$ cat src/rtl/req_onehot_arbiter.sv
// req_onehot_arbiter
// Captures rising edges on eight request lines into a pending bitmap and
// issues one-hot grants from it in round-robin order starting at ptr.
// A grant is held until acknowledged; an IDLE cycle always separates grants.
//
// Handshake: grant/grant_valid are registered. While grant_valid=1 the grant
// is held stable; the consumer completes it by holding grant_ack=1 at a rising
// edge. grant_ack is ignored while grant_valid=0.
module req_onehot_arbiter (
    input  logic       clk,
    input  logic       rst,
    input  logic       enable,
    input  logic [7:0] req,
    input  logic       grant_ack,
    output logic [7:0] grant,
    output logic       grant_valid,
    output logic [7:0] pending,
    output logic       overflow,
    output logic       dbg_state
);

    typedef enum logic {
        IDLE  = 1'b0,
        GRANT = 1'b1
    } state_t;

    state_t     state;
    logic [7:0] req_q;
    logic [2:0] ptr;

    logic [7:0] evt;
    logic [7:0] clr;
    logic [7:0] pending_nxt;
    logic       lost;
    logic       sel_found;
    logic [2:0] sel_idx;
    logic [2:0] scan_idx;
    logic [2:0] granted_idx;

    // 1 while a grant is live.
    assign dbg_state = (state == GRANT);

    // Request edge detection and pending-bit bookkeeping; a new edge beats an ack-clear.
    always_comb begin
        evt         = req & ~req_q;
        clr         = (state == GRANT && grant_ack) ? grant : 8'h00;
        lost        = |(evt & pending & ~clr);
        pending_nxt = (pending & ~clr) | evt;
    end

    // Round-robin search: first set pending bit at ptr, ptr+1, ... with wrap.
    always_comb begin
        sel_found = 1'b0;
        sel_idx   = 3'd0;
        scan_idx  = 3'd0;
        for (int i = 0; i < 8; i++) begin
            scan_idx = ptr + 3'(i);
            if (!sel_found && pending[scan_idx]) begin
                sel_found = 1'b1;
                sel_idx   = scan_idx;
            end
        end
    end

    // Index of the currently granted bit (grant is one-hot or zero).
    always_comb begin
        granted_idx = 3'd0;
        for (int i = 0; i < 8; i++) begin
            if (grant[i]) begin
                granted_idx = 3'(i);
            end
        end
    end

    // State, grant registers, pending bitmap, sticky overflow and rotation pointer.
    always_ff @(posedge clk) begin
        if (rst) begin
            state       <= IDLE;
            grant       <= 8'h00;
            grant_valid <= 1'b0;
            pending     <= 8'h00;
            overflow    <= 1'b0;
            ptr         <= 3'd0;
            req_q       <= 8'h00;
        end else begin
            req_q   <= req;
            pending <= pending_nxt;
            if (lost) begin
                overflow <= 1'b1;
            end
            case (state)
                IDLE: begin
                    if (enable && sel_found) begin
                        grant       <= 8'h01 << sel_idx;
                        grant_valid <= 1'b1;
                        state       <= GRANT;
                    end else begin
                        grant       <= 8'h00;
                        grant_valid <= 1'b0;
                    end
                end
                GRANT: begin
                    if (grant_ack) begin
                        ptr         <= granted_idx + 3'd1;
                        grant       <= 8'h00;
                        grant_valid <= 1'b0;
                        state       <= IDLE;
                    end
                end
                default: begin
                    state       <= IDLE;
                    grant       <= 8'h00;
                    grant_valid <= 1'b0;
                end
            endcase
        end
    end

endmodule

$ cat config.mk
export PLATFORM = ihp-sg13g2
export DESIGN_NAME = req_onehot_arbiter
export DESIGN_NICKNAME = d
export VERILOG_FILES = /design/src/rtl/req_onehot_arbiter.sv
export SDC_FILE = /design/constraint.sdc
export NUM_CORES = 1
export LEC_CHECK = 0
export BUFFER_PORTS_ARGS = -buffer_cell sg13g2_buf_2
export CORE_UTILIZATION = 49
export DETAILED_ROUTE_END_ITERATION = 16
export PLACE_DENSITY = 0.7
export SYNTH_ARGS = -nofsm -noshare
export SYNTH_HDL_FRONTEND = slang
export SYNTH_SLANG_ARGS = --single-unit
$ cat constraint.sdc
create_clock -name clk -period 1.9 [get_ports clk]
set_input_delay 0.285 -clock clk [delete_from_list [all_inputs] [get_ports clk]]
set_output_delay 0.285 -clock clk [all_outputs]
set_load 0.05 [all_outputs]
## Yosys cells after proc, flatten, opt, wreduce, memory -nomap -nowiden

Index checks and enable logic that the tools add are counted.
Widths: inputs -> output; s select.

- Input port bits: 12
- Output and inout bits: 19
- Word-level logic and storage cells: 99
- Bits in registers: 30

- Bitwise operators: 8
- Order comparisons: 8
- Multiplexer cells: 48
- Equality and inequality tests: 1
- Reductions and logical operators: 18
- Add/sub/neg operators: 8
- Shift-type cells: 1

Operators with widths:

| cell | number |
|---|---|
| $mux 3 | 14 |
| $and 8x8->8 | 4 |
| $lt 3x4->1 const B | 8 |
| $bmux 1 s3 | 8 |
| $mux 8 | 3 |
| $mux 1 | 20 |
| $not 8->8 | 2 |
| $pmux 8 s2 | 1 |
| $add 3x3->3 const B | 4 |
| $logic_and 1x1->1 | 9 |
| $or 8x8->8 | 1 |
| $reduce_or 8->1 | 1 |
| $shl 1x3->8 const A | 1 |
| $logic_not 1->1 | 7 |
| $add 3x1->3 const B | 2 |
| $add 3x2->3 const B | 2 |
| $pmux 1 s2 | 2 |
| $ne 2x2->1 const B | 1 |
| $reduce_and 2->1 | 1 |
| $not 1->1 | 1 |

## Logic depth before layout (Yosys ltp)

Gate-level depths: netlist of the first run.

- Word-level depth: 27
- Depth in mapped cells: 11

## Least setup slack after synthesis of the first run

Ideal clock, no wire load.

- Path kind: flip-flop to flip-flop
- From: reg pending[6]
- To: reg grant[3]
- Setup slack: 0.244 ns
- Required time: 1.773 ns
- Data arrival time: 1.529 ns
- Setup time: 0.127 ns
- Buffers on the path: 1
- Stages on the path, launching flop included: 10
- Clock period less this slack: 1.656 ns
- Cells stage by stage: dfrbpq_1 buf_2 mux2_2 mux4_1 nor4_2 a22oi_1 a22oi_1 a21oi_1 or3_1 o21ai_1

- Word-level cells in the longest chain between the ends: 27
- Elaborated cells on any way between the ends: 50
- Those cells by class: 1 x shift; 34 x mux; 15 x reduce/logical

Ends and longest elaborated chain:

| item | line | text |
|---|---|---|
| start, declared | 17 | `output logic [7:0] pending,` |
| start signal, assigned | 87 | `pending <= pending_nxt;` |
| $bmux 1 s3 | 58 | `if (!sel_found && pending[scan_idx]) begin` |
| $mux 1 (implied by the code) | 58 |  |
| $mux 1 | 58 |  |
| $logic_not 1->1 | 58 |  |
| $logic_and 1x1->1 | 58 |  |
| $mux 1 | 58 |  |
| $logic_not 1->1 | 58 |  |
| $logic_and 1x1->1 | 58 |  |
| [11 not listed] | - |  |
| $logic_and 1x1->1 | 58 |  |
| $mux 1 | 58 |  |
| $logic_not 1->1 | 58 |  |
| $logic_and 1x1->1 | 58 |  |
| $mux 3 or $mux 1 (tied branches) | 58 |  |
| $shl 1x3->8 or $logic_and 1x1->1 (tied branches) | 94, 93 |  |
| $mux 8 * | 93 | `if (enable && sel_found) begin` |
| $pmux 8 s2 * | 91 | `case (state)` |
| end signal, assigned | 94 | `grant <= 8'h01 << sel_idx;` |
| end, declared | 15 | `output logic [7:0] grant,` |

Mark *: on every way between the ends. The rest lies on a longest branch, timed or not. The select of a mux whose other input is x is not followed.
A chain may end at the register's enable or synchronous reset.

## Worst setup path in the final report of the first run

- From: reg ptr[1]
- To: reg grant[0]

- Word-level cells in the longest chain between the ends: 27
- Elaborated cells on any way between the ends: 57
- Those cells by class: 7 x add/sub; 1 x shift; 34 x mux; 15 x reduce/logical

Ends and longest elaborated chain:

| item | line | text |
|---|---|---|
| start, declared | 29 | `logic [2:0] ptr;` |
| start signal, assigned | 104 | `ptr <= granted_idx + 3'd1;` |
| branches (longest 25 deep; another with $add 3x1->3) | - |  |
| $mux 8 * | 93 |  |
| $pmux 8 s2 * | 91 |  |

Every way passes the cells marked *. The select of a mux whose other input is x is not followed.

==> impl_metrics.tcl, run 1 <==
set metrics [dict create \
    vias 1969 \
    path_cells "buf_4 > mux2_1 > mux4_1 > nor2_1 > a22oi_1 > mux2_1 > nand4_1 > nor2b_2 > o21ai_1" \
    cts_htree_levels 3 \
    timing.fmax_mhz 566 \
    whs_ns 0.223 \
    layout.nets 343 \
    synthDistinctLibCells 31 \
    rsz0062_at_grt "no" \
    hold_violations 0 \
    crit_top_cell "mux2_1" \
    setup_viol 0 \
    worst_slew_pin_slew_ns 0.237 \
    fillers 432 \
    insertedDiodeCount 0 \
    tap_cells 0 \
    first_iter_violations 167 \
    first_pass_iters 4 \
    tns_ns 0 \
    slew_headroom 0.905 \
    drv_cap 0 \
    path_class "reg2reg" \
    end_kind "flip-flop" \
    hold_class "in2reg" \
    core-area_mm2 0.00776 \
    cts.path.max_buffers 2 \
    numCtsBuffers 9 \
    netlist_area_mm2 0.00396 \
    antenna_found_initial 0 \
    cp.required_ns 2.00 \
    synth_seq_cells 30 \
    drc_errors 0 \
    num_rows 23 \
    yosysSeqAreaShare 0.371 \
    insertion_delay_ns 0.22 \
    die_x_um 125 \
    most-common-layout-cells "34 x buf_2, 30 x tiehi, 28 x dfrbpq_1" \
    ant_nets 0 \
    slew_viol_final 0 \
    drv_fanout 0 \
    io_buffer_count 30 \
    slowest_stage "mux4_1" \
    irDropWorstVdd_mv 3.75 \
    worst-path-buf-inv 1 \
    ys.flop_type "dfrbpq_1" \
    grt_pass1_wl_mm 12.5 \
    clock_skew_ns 0.00295 \
    die_area_mm2 0.0156 \
    gp_congestion 0.492 \
    grt_pass1_vias 2035 \
    syn_inst 254 \
    cts.clk_slew.worst_paths_ns 0.04 \
    layout_commonest_cell "buf_2" \
    routed_wl_mm 7.74 \
    dp_hpwl_mm 6.22 \
    cts_sinks 30 \
    leakagePower_nw 218 \
    holdBufCountCts 0 \
    cts_root_buffer "buf_4" \
    start_util 0.510 \
    cts_tree "built" \
    arrival_ns 1.87 \
    critPathLaunchType "flip-flop" \
    grt_max_degree 9 \
    grt-ovfl-total 0 \
    grt_use_total 0.0717 \
    io_pins 31 \
    synth.avg_cell_area_um2 15.6 \
    crit_fanout 8 \
    status "completed" \
    fin_crit_ns 1.77 \
    crit_family "multiplexers" \
    vias_per_cell 5.95 \
    synthToLayoutAreaGrowth_pct 16.2 \
    wire_per_inst_um 23.4 \
    yosysWarnings 1 \
    min_period_over_period 0.930 \
    drive_gt1_frac 0.151 \
    p_per_area_mw_per_mm2 345 \
    slowest_delay_ns 0.26 \
    dieHeight_um 125 \
]
area by class of cell:
cell class	instances	area (um2)	area share
Tie cell	30	218	0.0473
Sequential cell	30	1470	0.320
Inverter	15	83.5	0.0181
Multi-Input combinational cell	190	2220	0.482
Timing Repair Buffer	55	468	0.102
Clock buffer	9	131	0.0284
Clock inverter	2	10.9	0.00237
per-stage QoR:
stage | util | total power [mW] | std cells | area [um2] | setup slack [ns]
3_5_place_dp | 0.572 | 1.27 | 319 | 4440 | 0.0680
2_1_floorplan | - | 1.18 | 283 | 4170 | 0.244
5_1_grt | 0.593 | 1.66 | 331 | 4600 | 0.0229
4_1_cts | 0.590 | 1.59 | 330 | 4580 | 0.0488
6_report | 0.593 | 1.59 | 331 | 4600 | 0.133
3_3_place_gp | 0.572 | 1.26 | 319 | 4440 | 0.190
flip-flops by register name, indices dropped and copies added, names as in the netlist:
signal,count
overflow,1
grant_valid,1
pending,8
grant,8
req_q,8
ptr,3
dbg_state,1
cell usage after synthesis (all sizes together) (2+ instances only):
cell type | number | area [um2]
a22oi | 8 | 86.8
nor4 | 4 | 54.4
nand3 | 2 | 18.1
nor3 | 11 | 99.8
nand4 | 5 | 54.4
nand2b | 12 | 109
nor2b | 16 | 149
nand2 | 10 | 72.6
dfrbpq | 30 | 1470
mux2 | 15 | 274
a21oi | 25 | 227
o21ai | 24 | 218
a21o | 7 | 88.9
mux4 | 11 | 419
and2 | 3 | 27.2
inv | 15 | 83.5
or2 | 13 | 118
nor2 | 20 | 145
buf | 18 | 183
metal layers:
| metal | GRT usage | wire [um] |
|---|---|---|
| Metal5 | 0 | 15 |
| Metal4 | 0 | 244 |
| Metal2 | 0.185 | 4180 |
| Metal3 | 0.111 | 3310 |
what timing repair did:
| action | 4_1_cts | 5_1_grt |
|---|---|---|
| resized for setup | 0 | 4 |
| setup buffers | 0 | 1 |
| setup endpoints to repair | 0 | 8 |
cell families (layout without fill, tap and decap cells):
| group | Yosys count | after routing | share of synthesized area |
|---|---|---|---|
| buffers and inverters | 33 | 81 | 0.0673 |
| multiplexers | 26 | 26 | 0.175 |
| XOR/XNOR | 2 | 2 | 0.00733 |
| flip-flops | 30 | 30 | 0.371 |
| AO/OA/AOI/OAI | 65 | 65 | 0.160 |
| AND/OR/NAND/NOR | 97 | 97 | 0.217 |
| other | 1 | 30 | 0.00183 |
where the power goes:
part / internal (mW) / switching [mW]
registers: 0.896 / 0.0256
clock network: 0.176 / 0.147
logic: 0.140 / 0.200
total: 1.21 / 0.373
path summary, 6_finish.rpt:
check,startpoint,endpoint,slack (ns),depth (start not counted)
hold reg to reg,grant[0],grant[0],0.31,2
setup / recovery,ptr[1],grant[0],0.13,9
setup reg to reg,ptr[1],grant[0],0.13,9
hold / removal,req[2],req_q[2],0.22,2
(Power assumes the default switching activity.)
==> run 2: changes to the inputs <==
--- a/config.mk
+++ b/config.mk
@@ -6,9 +6,9 @@
 export NUM_CORES = 1
 export LEC_CHECK = 0
 export BUFFER_PORTS_ARGS = -buffer_cell sg13g2_buf_2
-export CORE_UTILIZATION = 49
+export CORE_UTILIZATION = 30
 export DETAILED_ROUTE_END_ITERATION = 16
-export PLACE_DENSITY = 0.7
+export PLACE_DENSITY = 0.47
 export SYNTH_ARGS = -nofsm -noshare
 export SYNTH_HDL_FRONTEND = slang
 export SYNTH_SLANG_ARGS = --single-unit
==> run 2 against run 1 <==
- count of clock-buffer cells in the layout did not move
- sequential share of layout area decreased by 0.24 points
- hold slack lost 0.0011 ns
- maximum frequency grew 2.8%
- critical path depth stayed put
- sequential power barely moved
- sequential cell count did not move
- first-iteration DRC count fell by 46%
- register-to-register slack better by 0.05 ns
- largest cell class unchanged
- largest power group unchanged
- worst setup slack improved by 0.049 ns
- critical path type unchanged
- combinational power about the same
==> impl_metrics.tcl, run 2 (synthesized netlist as in run 1, its figures left out) <==
set metrics [dict create \
    status "completed" \
    first_pass_iters 4 \
    rsz0062_at_grt "no" \
    most-common-layout-cells "34 x buf_2, 30 x tiehi, 29 x dfrbpq_1" \
    leakagePower_nw 530 \
    layout.area.seq_mm2 0.00147 \
    cts_root_buffer "buf_4" \
    grt_pass1_vias 2021 \
    hold_class "in2reg" \
    place_area_mm2 0.00449 \
    crit_top_cell "a22oi_1" \
    timing.rr.start "ptr[1]" \
    dp_hpwl_mm 6.68 \
    setup_viol 0 \
    grt_max_degree 9 \
    vias_per_cell 5.91 \
    tns_ns 0 \
    grt_pass1_wl_mm 13.1 \
    gp_congestion 0.485 \
    numCtsBuffers 9 \
    hold_start "req[6]" \
    path_cells "buf_8 > mux2_1 > mux4_1 > nor4_2 > a22oi_1 > a22oi_1 > a21oi_1 > or3_1 > o21ai_1" \
    slowest_delay_ns 0.25 \
    path_class "reg2reg" \
    drive_gt1_frac 0.147 \
    num_rows 30 \
    timing.fmax_mhz 582 \
    fillers 887 \
    worst_slew_pin_slew_ns 0.236 \
    routed_wl_mm 8.31 \
    arrival_ns 1.81 \
    cts_setup_buffers 0 \
    min_period_over_period 0.904 \
    rr_worst_depth 9 \
    die_area_mm2 0.0225 \
    grt_use_total 0.0525 \
    insertion_delay_ns 0.22 \
    slowest_stage "mux4_1" \
    die_x_um 150 \
    antenna_found_initial 0 \
    grt-ovfl-total 0 \
    drc_errors 0 \
    io_buffer_count 30 \
    worst-path-buf-inv 1 \
    irDropWorstVdd_mv 2.23 \
    first_iter_violations 91 \
    cts.clk_slew.worst_paths_ns 0.04 \
    tap_cells 0 \
    fin_crit_ns 1.72 \
    layout_commonest_cell "buf_2" \
    wire_per_inst_um 24.9 \
    vias 1974 \
    critPathLaunchType "flip-flop" \
    slew_viol_final 0 \
    cts_htree_levels 3 \
    layout.nets 346 \
    hold_end "req_q[6]" \
    drv_fanout 0 \
    stdcell_area_mm2 0.00463 \
    end_kind "flip-flop" \
    cts.path.max_buffers 2 \
    insertedDiodeCount 0 \
    start_util 0.306 \
    rrSetupSlack_ns 0.18 \
    synthToLayoutAreaGrowth_pct 16.9 \
    cts_tree "built" \
    hold_violations 0 \
    dieHeight_um 150 \
    hold_depth 2 \
    largest_registers "grant: 8 flops, pending: 8 flops, req_q: 8 flops" \
    core-area_mm2 0.0130 \
    slew_headroom 0.906 \
    cp.required_ns 1.99 \
    clock_skew_ns 0.00772 \
    p_per_area_mw_per_mm2 345 \
    r2r_end "grant[7]" \
    multiInputGateArea_mm2 0.00222 \
    io_pins 31 \
    drv_cap 0 \
    cts_sinks 30 \
    ant_nets 0 \
    crit_family "compound AO/OA/AOI/OAI gates" \
    crit_fanout 8 \
]
run 2: cell types whose count changed in the layout (fill, tap and decap cells not counted), sizes merged:
cell  change
buf       +3
run 2: timing repair:
item / 4_1_cts / 5_1_grt
setup endpoints to repair: 0 / 2
hold buffers: 0 / 0
resized for setup: 0 / 1
run 2: worst max-delay path by stage:
stage	start	endpoint	slack [ns]	cells after the start
finish	ptr[1]	grant[7]	0.18	9
global route	ptr[0]	grant[6]	0.07	8
CTS	ptr[1]	grant[7]	0.13	9
detailed placement	ptr[1]	grant[7]	0.15	9
global placement	ptr[1]	grant[4]	0.18	9
floorplan	pending[6]	grant[3]	0.24	9
run 2: power by group:
| group | switching (mW) | total (mW) | internal [mW] |
|---|---|---|---|
| clock network | 0.158 | 0.334 | 0.176 |
| logic | 0.198 | 0.342 | 0.144 |
| registers | 0.0270 | 0.922 | 0.895 |
run 2: through the flow:
stage                     cells  utilization  hold slack, ns  worst slack [ns]  power [mW]
after floorplan             283            -           0.307             0.244        1.18
after global placement      323        0.346           0.293             0.183        1.28
after detailed placement    323        0.346           0.298             0.152        1.27
after CTS                   334        0.357           0.212             0.131        1.61
after global routing        334        0.357           0.197            0.0673        1.68
final                       334        0.357           0.221             0.182        1.60
run 2: routing by layer:
layer / vias to the layer above / wire (um) / GRT usage / share of wire
Metal5: - / 0 / 0 / 0
Metal4: 0 / 189 / 0.000206 / 0.023
Metal3: 31 / 3550 / 0.0813 / 0.43
Metal1: 1063 / - / - / -
Metal2: 880 / 4570 / 0.134 / 0.55
run 2: worst register-to-register path, stage by stage (launching register included):
cell and delay [ns]:
dfrbpq_2 0.24, buf_8 0.12, mux2_1 0.17, mux4_1 0.25, nor4_2 0.18, a22oi_1 0.19
a22oi_1 0.13, a21oi_1 0.08, or3_1 0.15, o21ai_1 0.08
run 2: layout make-up:
| class | count | share of cell area |
|---|---|---|
| inverters | 15 | 0.0180 |
| clock buffers | 9 | 0.0282 |
| multi-input cells | 190 | 0.479 |
| tie cells | 30 | 0.0470 |
| clock inverters | 2 | 0.00235 |
| flip-flops and latches | 30 | 0.318 |
| repair buffers | 58 | 0.108 |
==> run 3: changes to the inputs <==
--- a/config.mk
+++ b/config.mk
@@ -6,6 +6,7 @@
 export NUM_CORES = 1
 export LEC_CHECK = 0
 export BUFFER_PORTS_ARGS = -buffer_cell sg13g2_buf_2
+export CORE_ASPECT_RATIO = 1.2
 export CORE_UTILIZATION = 30
 export DETAILED_ROUTE_END_ITERATION = 16
 export PLACE_DENSITY = 0.47
==> run 3 against run 2 <==
- critical path depth rose by 3
- count of clock-buffer cells in the layout did not move
- critical path type unchanged
- sequential share of layout area fell by 0.075 points
- combinational power barely moved
- final cell count rose by 0.90%
- critical endpoint is now grant[3]
==> impl_metrics.tcl, run 3 (synthesized netlist as in run 1, its figures left out) <==
set metrics [dict create \
    status "completed" \
    slew_viol_final 0 \
    largest_registers "grant: 8 flops, pending: 8 flops, req_q: 8 flops" \
    vias_per_cell 5.96 \
    grt_max_degree 9 \
    grt_use_total 0.0544 \
    drv_fanout 0 \
    path_class "reg2reg" \
    grt_pass1_wl_mm 13.4 \
    num_rows 32 \
    fin_crit_ns 1.74 \
    min_period_over_period 0.916 \
    most-common-layout-cells "33 x buf_2, 30 x tiehi, 29 x dfrbpq_1" \
    cts.clk_slew.worst_paths_ns 0.04 \
    routed_wl_mm 8.36 \
    insertion_delay_ns 0.22 \
    tap_cells 0 \
    gp_congestion 0.469 \
    irDropWorstVdd_mv 1.93 \
    rsz0062_at_grt "no" \
    timing.fmax_mhz 575 \
    crit_top_cell "buf_1" \
    worst_slew_pin_slew_ns 0.243 \
    cts_htree_levels 3 \
    dp_hpwl_mm 6.82 \
    clock_skew_ns 0.00353 \
    synthToLayoutAreaGrowth_pct 17.2 \
    gr-max-usage-layer "Metal2" \
    grt-ovfl-total 0 \
    drc_errors 0 \
    first_pass_iters 4 \
    hold_start "req[6]" \
    use_metal2 0.144 \
    cp.required_ns 1.99 \
    cts_root_buffer "buf_4" \
    hold_violations 0 \
    insertedDiodeCount 0 \
    vias 2009 \
    gr-usage-metal3 0.0809 \
    path_cells "buf_4 > mux2_1 > buf_1 > mux4_1 > nor3_1 > o21ai_1 > buf_1 > buf_1 > nand2_1 > a21oi_1 > or3_1 > o21ai_1" \
    grt_pass1_vias 2029 \
    wire_per_inst_um 24.8 \
    holdBufCountCts 0 \
    cts_sinks 30 \
    crit_fanout 8 \
    core-area_mm2 0.0126 \
    layout.nets 349 \
    layout.area.seq_mm2 0.00147 \
    die_area_mm2 0.0225 \
    drive_gt1_frac 0.142 \
    ant_nets 0 \
    io_pins 31 \
    setup_viol 0 \
    slowest_stage "dfrbpq_2" \
    numCtsBuffers 9 \
    arrival_ns 1.83 \
    dieHeight_um 161 \
    drv_cap 0 \
    worst-path-buf-inv 4 \
    startpoint "ptr[1]" \
    io_buffer_count 30 \
    layout_commonest_cell "buf_2" \
    start_util 0.314 \
    hold_class "in2reg" \
    slowest_delay_ns 0.24 \
    critPathLaunchType "flip-flop" \
    leakagePower_nw 508 \
    timing.rr.start "ptr[1]" \
    fillers 861 \
    cts_tree "built" \
    multiInputGateArea_mm2 0.00222 \
    gr-usage-metal4 0 \
    antenna_found_initial 0 \
    total_power_mw 1.60 \
    die_x_um 140 \
    cts.path.max_buffers 2 \
    p_per_area_mw_per_mm2 344 \
    end_kind "flip-flop" \
    slew_headroom 0.903 \
    tns_ns 0 \
    crit_family "buffers and inverters" \
    first_iter_violations 118 \
]
-- run 3: cell types whose count changed in the layout (fill, tap and decap cells not counted) --
cell,before,now
buf_8,1,0
buf_1,23,27
buf_4,9,10
buf_2,34,33
-- run 3: report_power, final --
| part | total, mW | switching (mW) | internal [mW] |
|---|---|---|---|
| Combinational | 0.344 | 0.200 | 0.144 |
| Sequential | 0.923 | 0.0273 | 0.896 |
| Clock | 0.331 | 0.154 | 0.176 |
| Total | 1.60 | 0.381 | 1.22 |
-- run 3: what timing repair did --
item	4_1_cts	5_1_grt
setup buffers	0	5
setup endpoints to repair	0	8
endpoints found under the hold margin	0	0
resized for setup	0	4
-- run 3: through the flow --
stage	util	setup slack (ns)	hold WS, ns	instances	instance area, um2
3_3_place_gp	0.353	0.137	0.291	321	4450
4_1_cts	0.365	0.124	0.207	332	4590
5_1_grt	0.368	0.0187	0.192	337	4640
6_report	0.368	0.160	0.220	337	4640
2_1_floorplan	-	0.244	0.307	283	4170
3_5_place_dp	0.353	0.151	0.293	321	4450
-- run 3: final cells by class --
class                      instances  share of cell area
clock buffer                       9              0.0281
clock inverter                     2             0.00235
inverter                          15              0.0180
multi-input combinational        190               0.478
sequential                        30               0.317
tie                               30              0.0469
timing repair buffer              61               0.110
-- run 3: worst paths after layout --
check | end | slack (ns) | depth (start not counted)
max | grant[3] | 0.16 | 12
min | req_q[6] | 0.22 | 2
min reg2reg | grant[0] | 0.30 | 2
max reg2reg | grant[3] | 0.16 | 12
-- run 3: per-layer routing --
layer   vias to the layer above  routed length [um]
Metal5                        -                   0
Metal1                     1071                   -
Metal2                      899                4680
Metal3                       39                3510
Metal4                        0                 176
-- run 3: worst reg2reg max path: cells and delay by family (launching register included) --
family          cells  stage delay, ns
compound gates      3            0.26
buf+inv             4            0.42
flops               1            0.24
mux                 2            0.39
simple gates        3            0.30
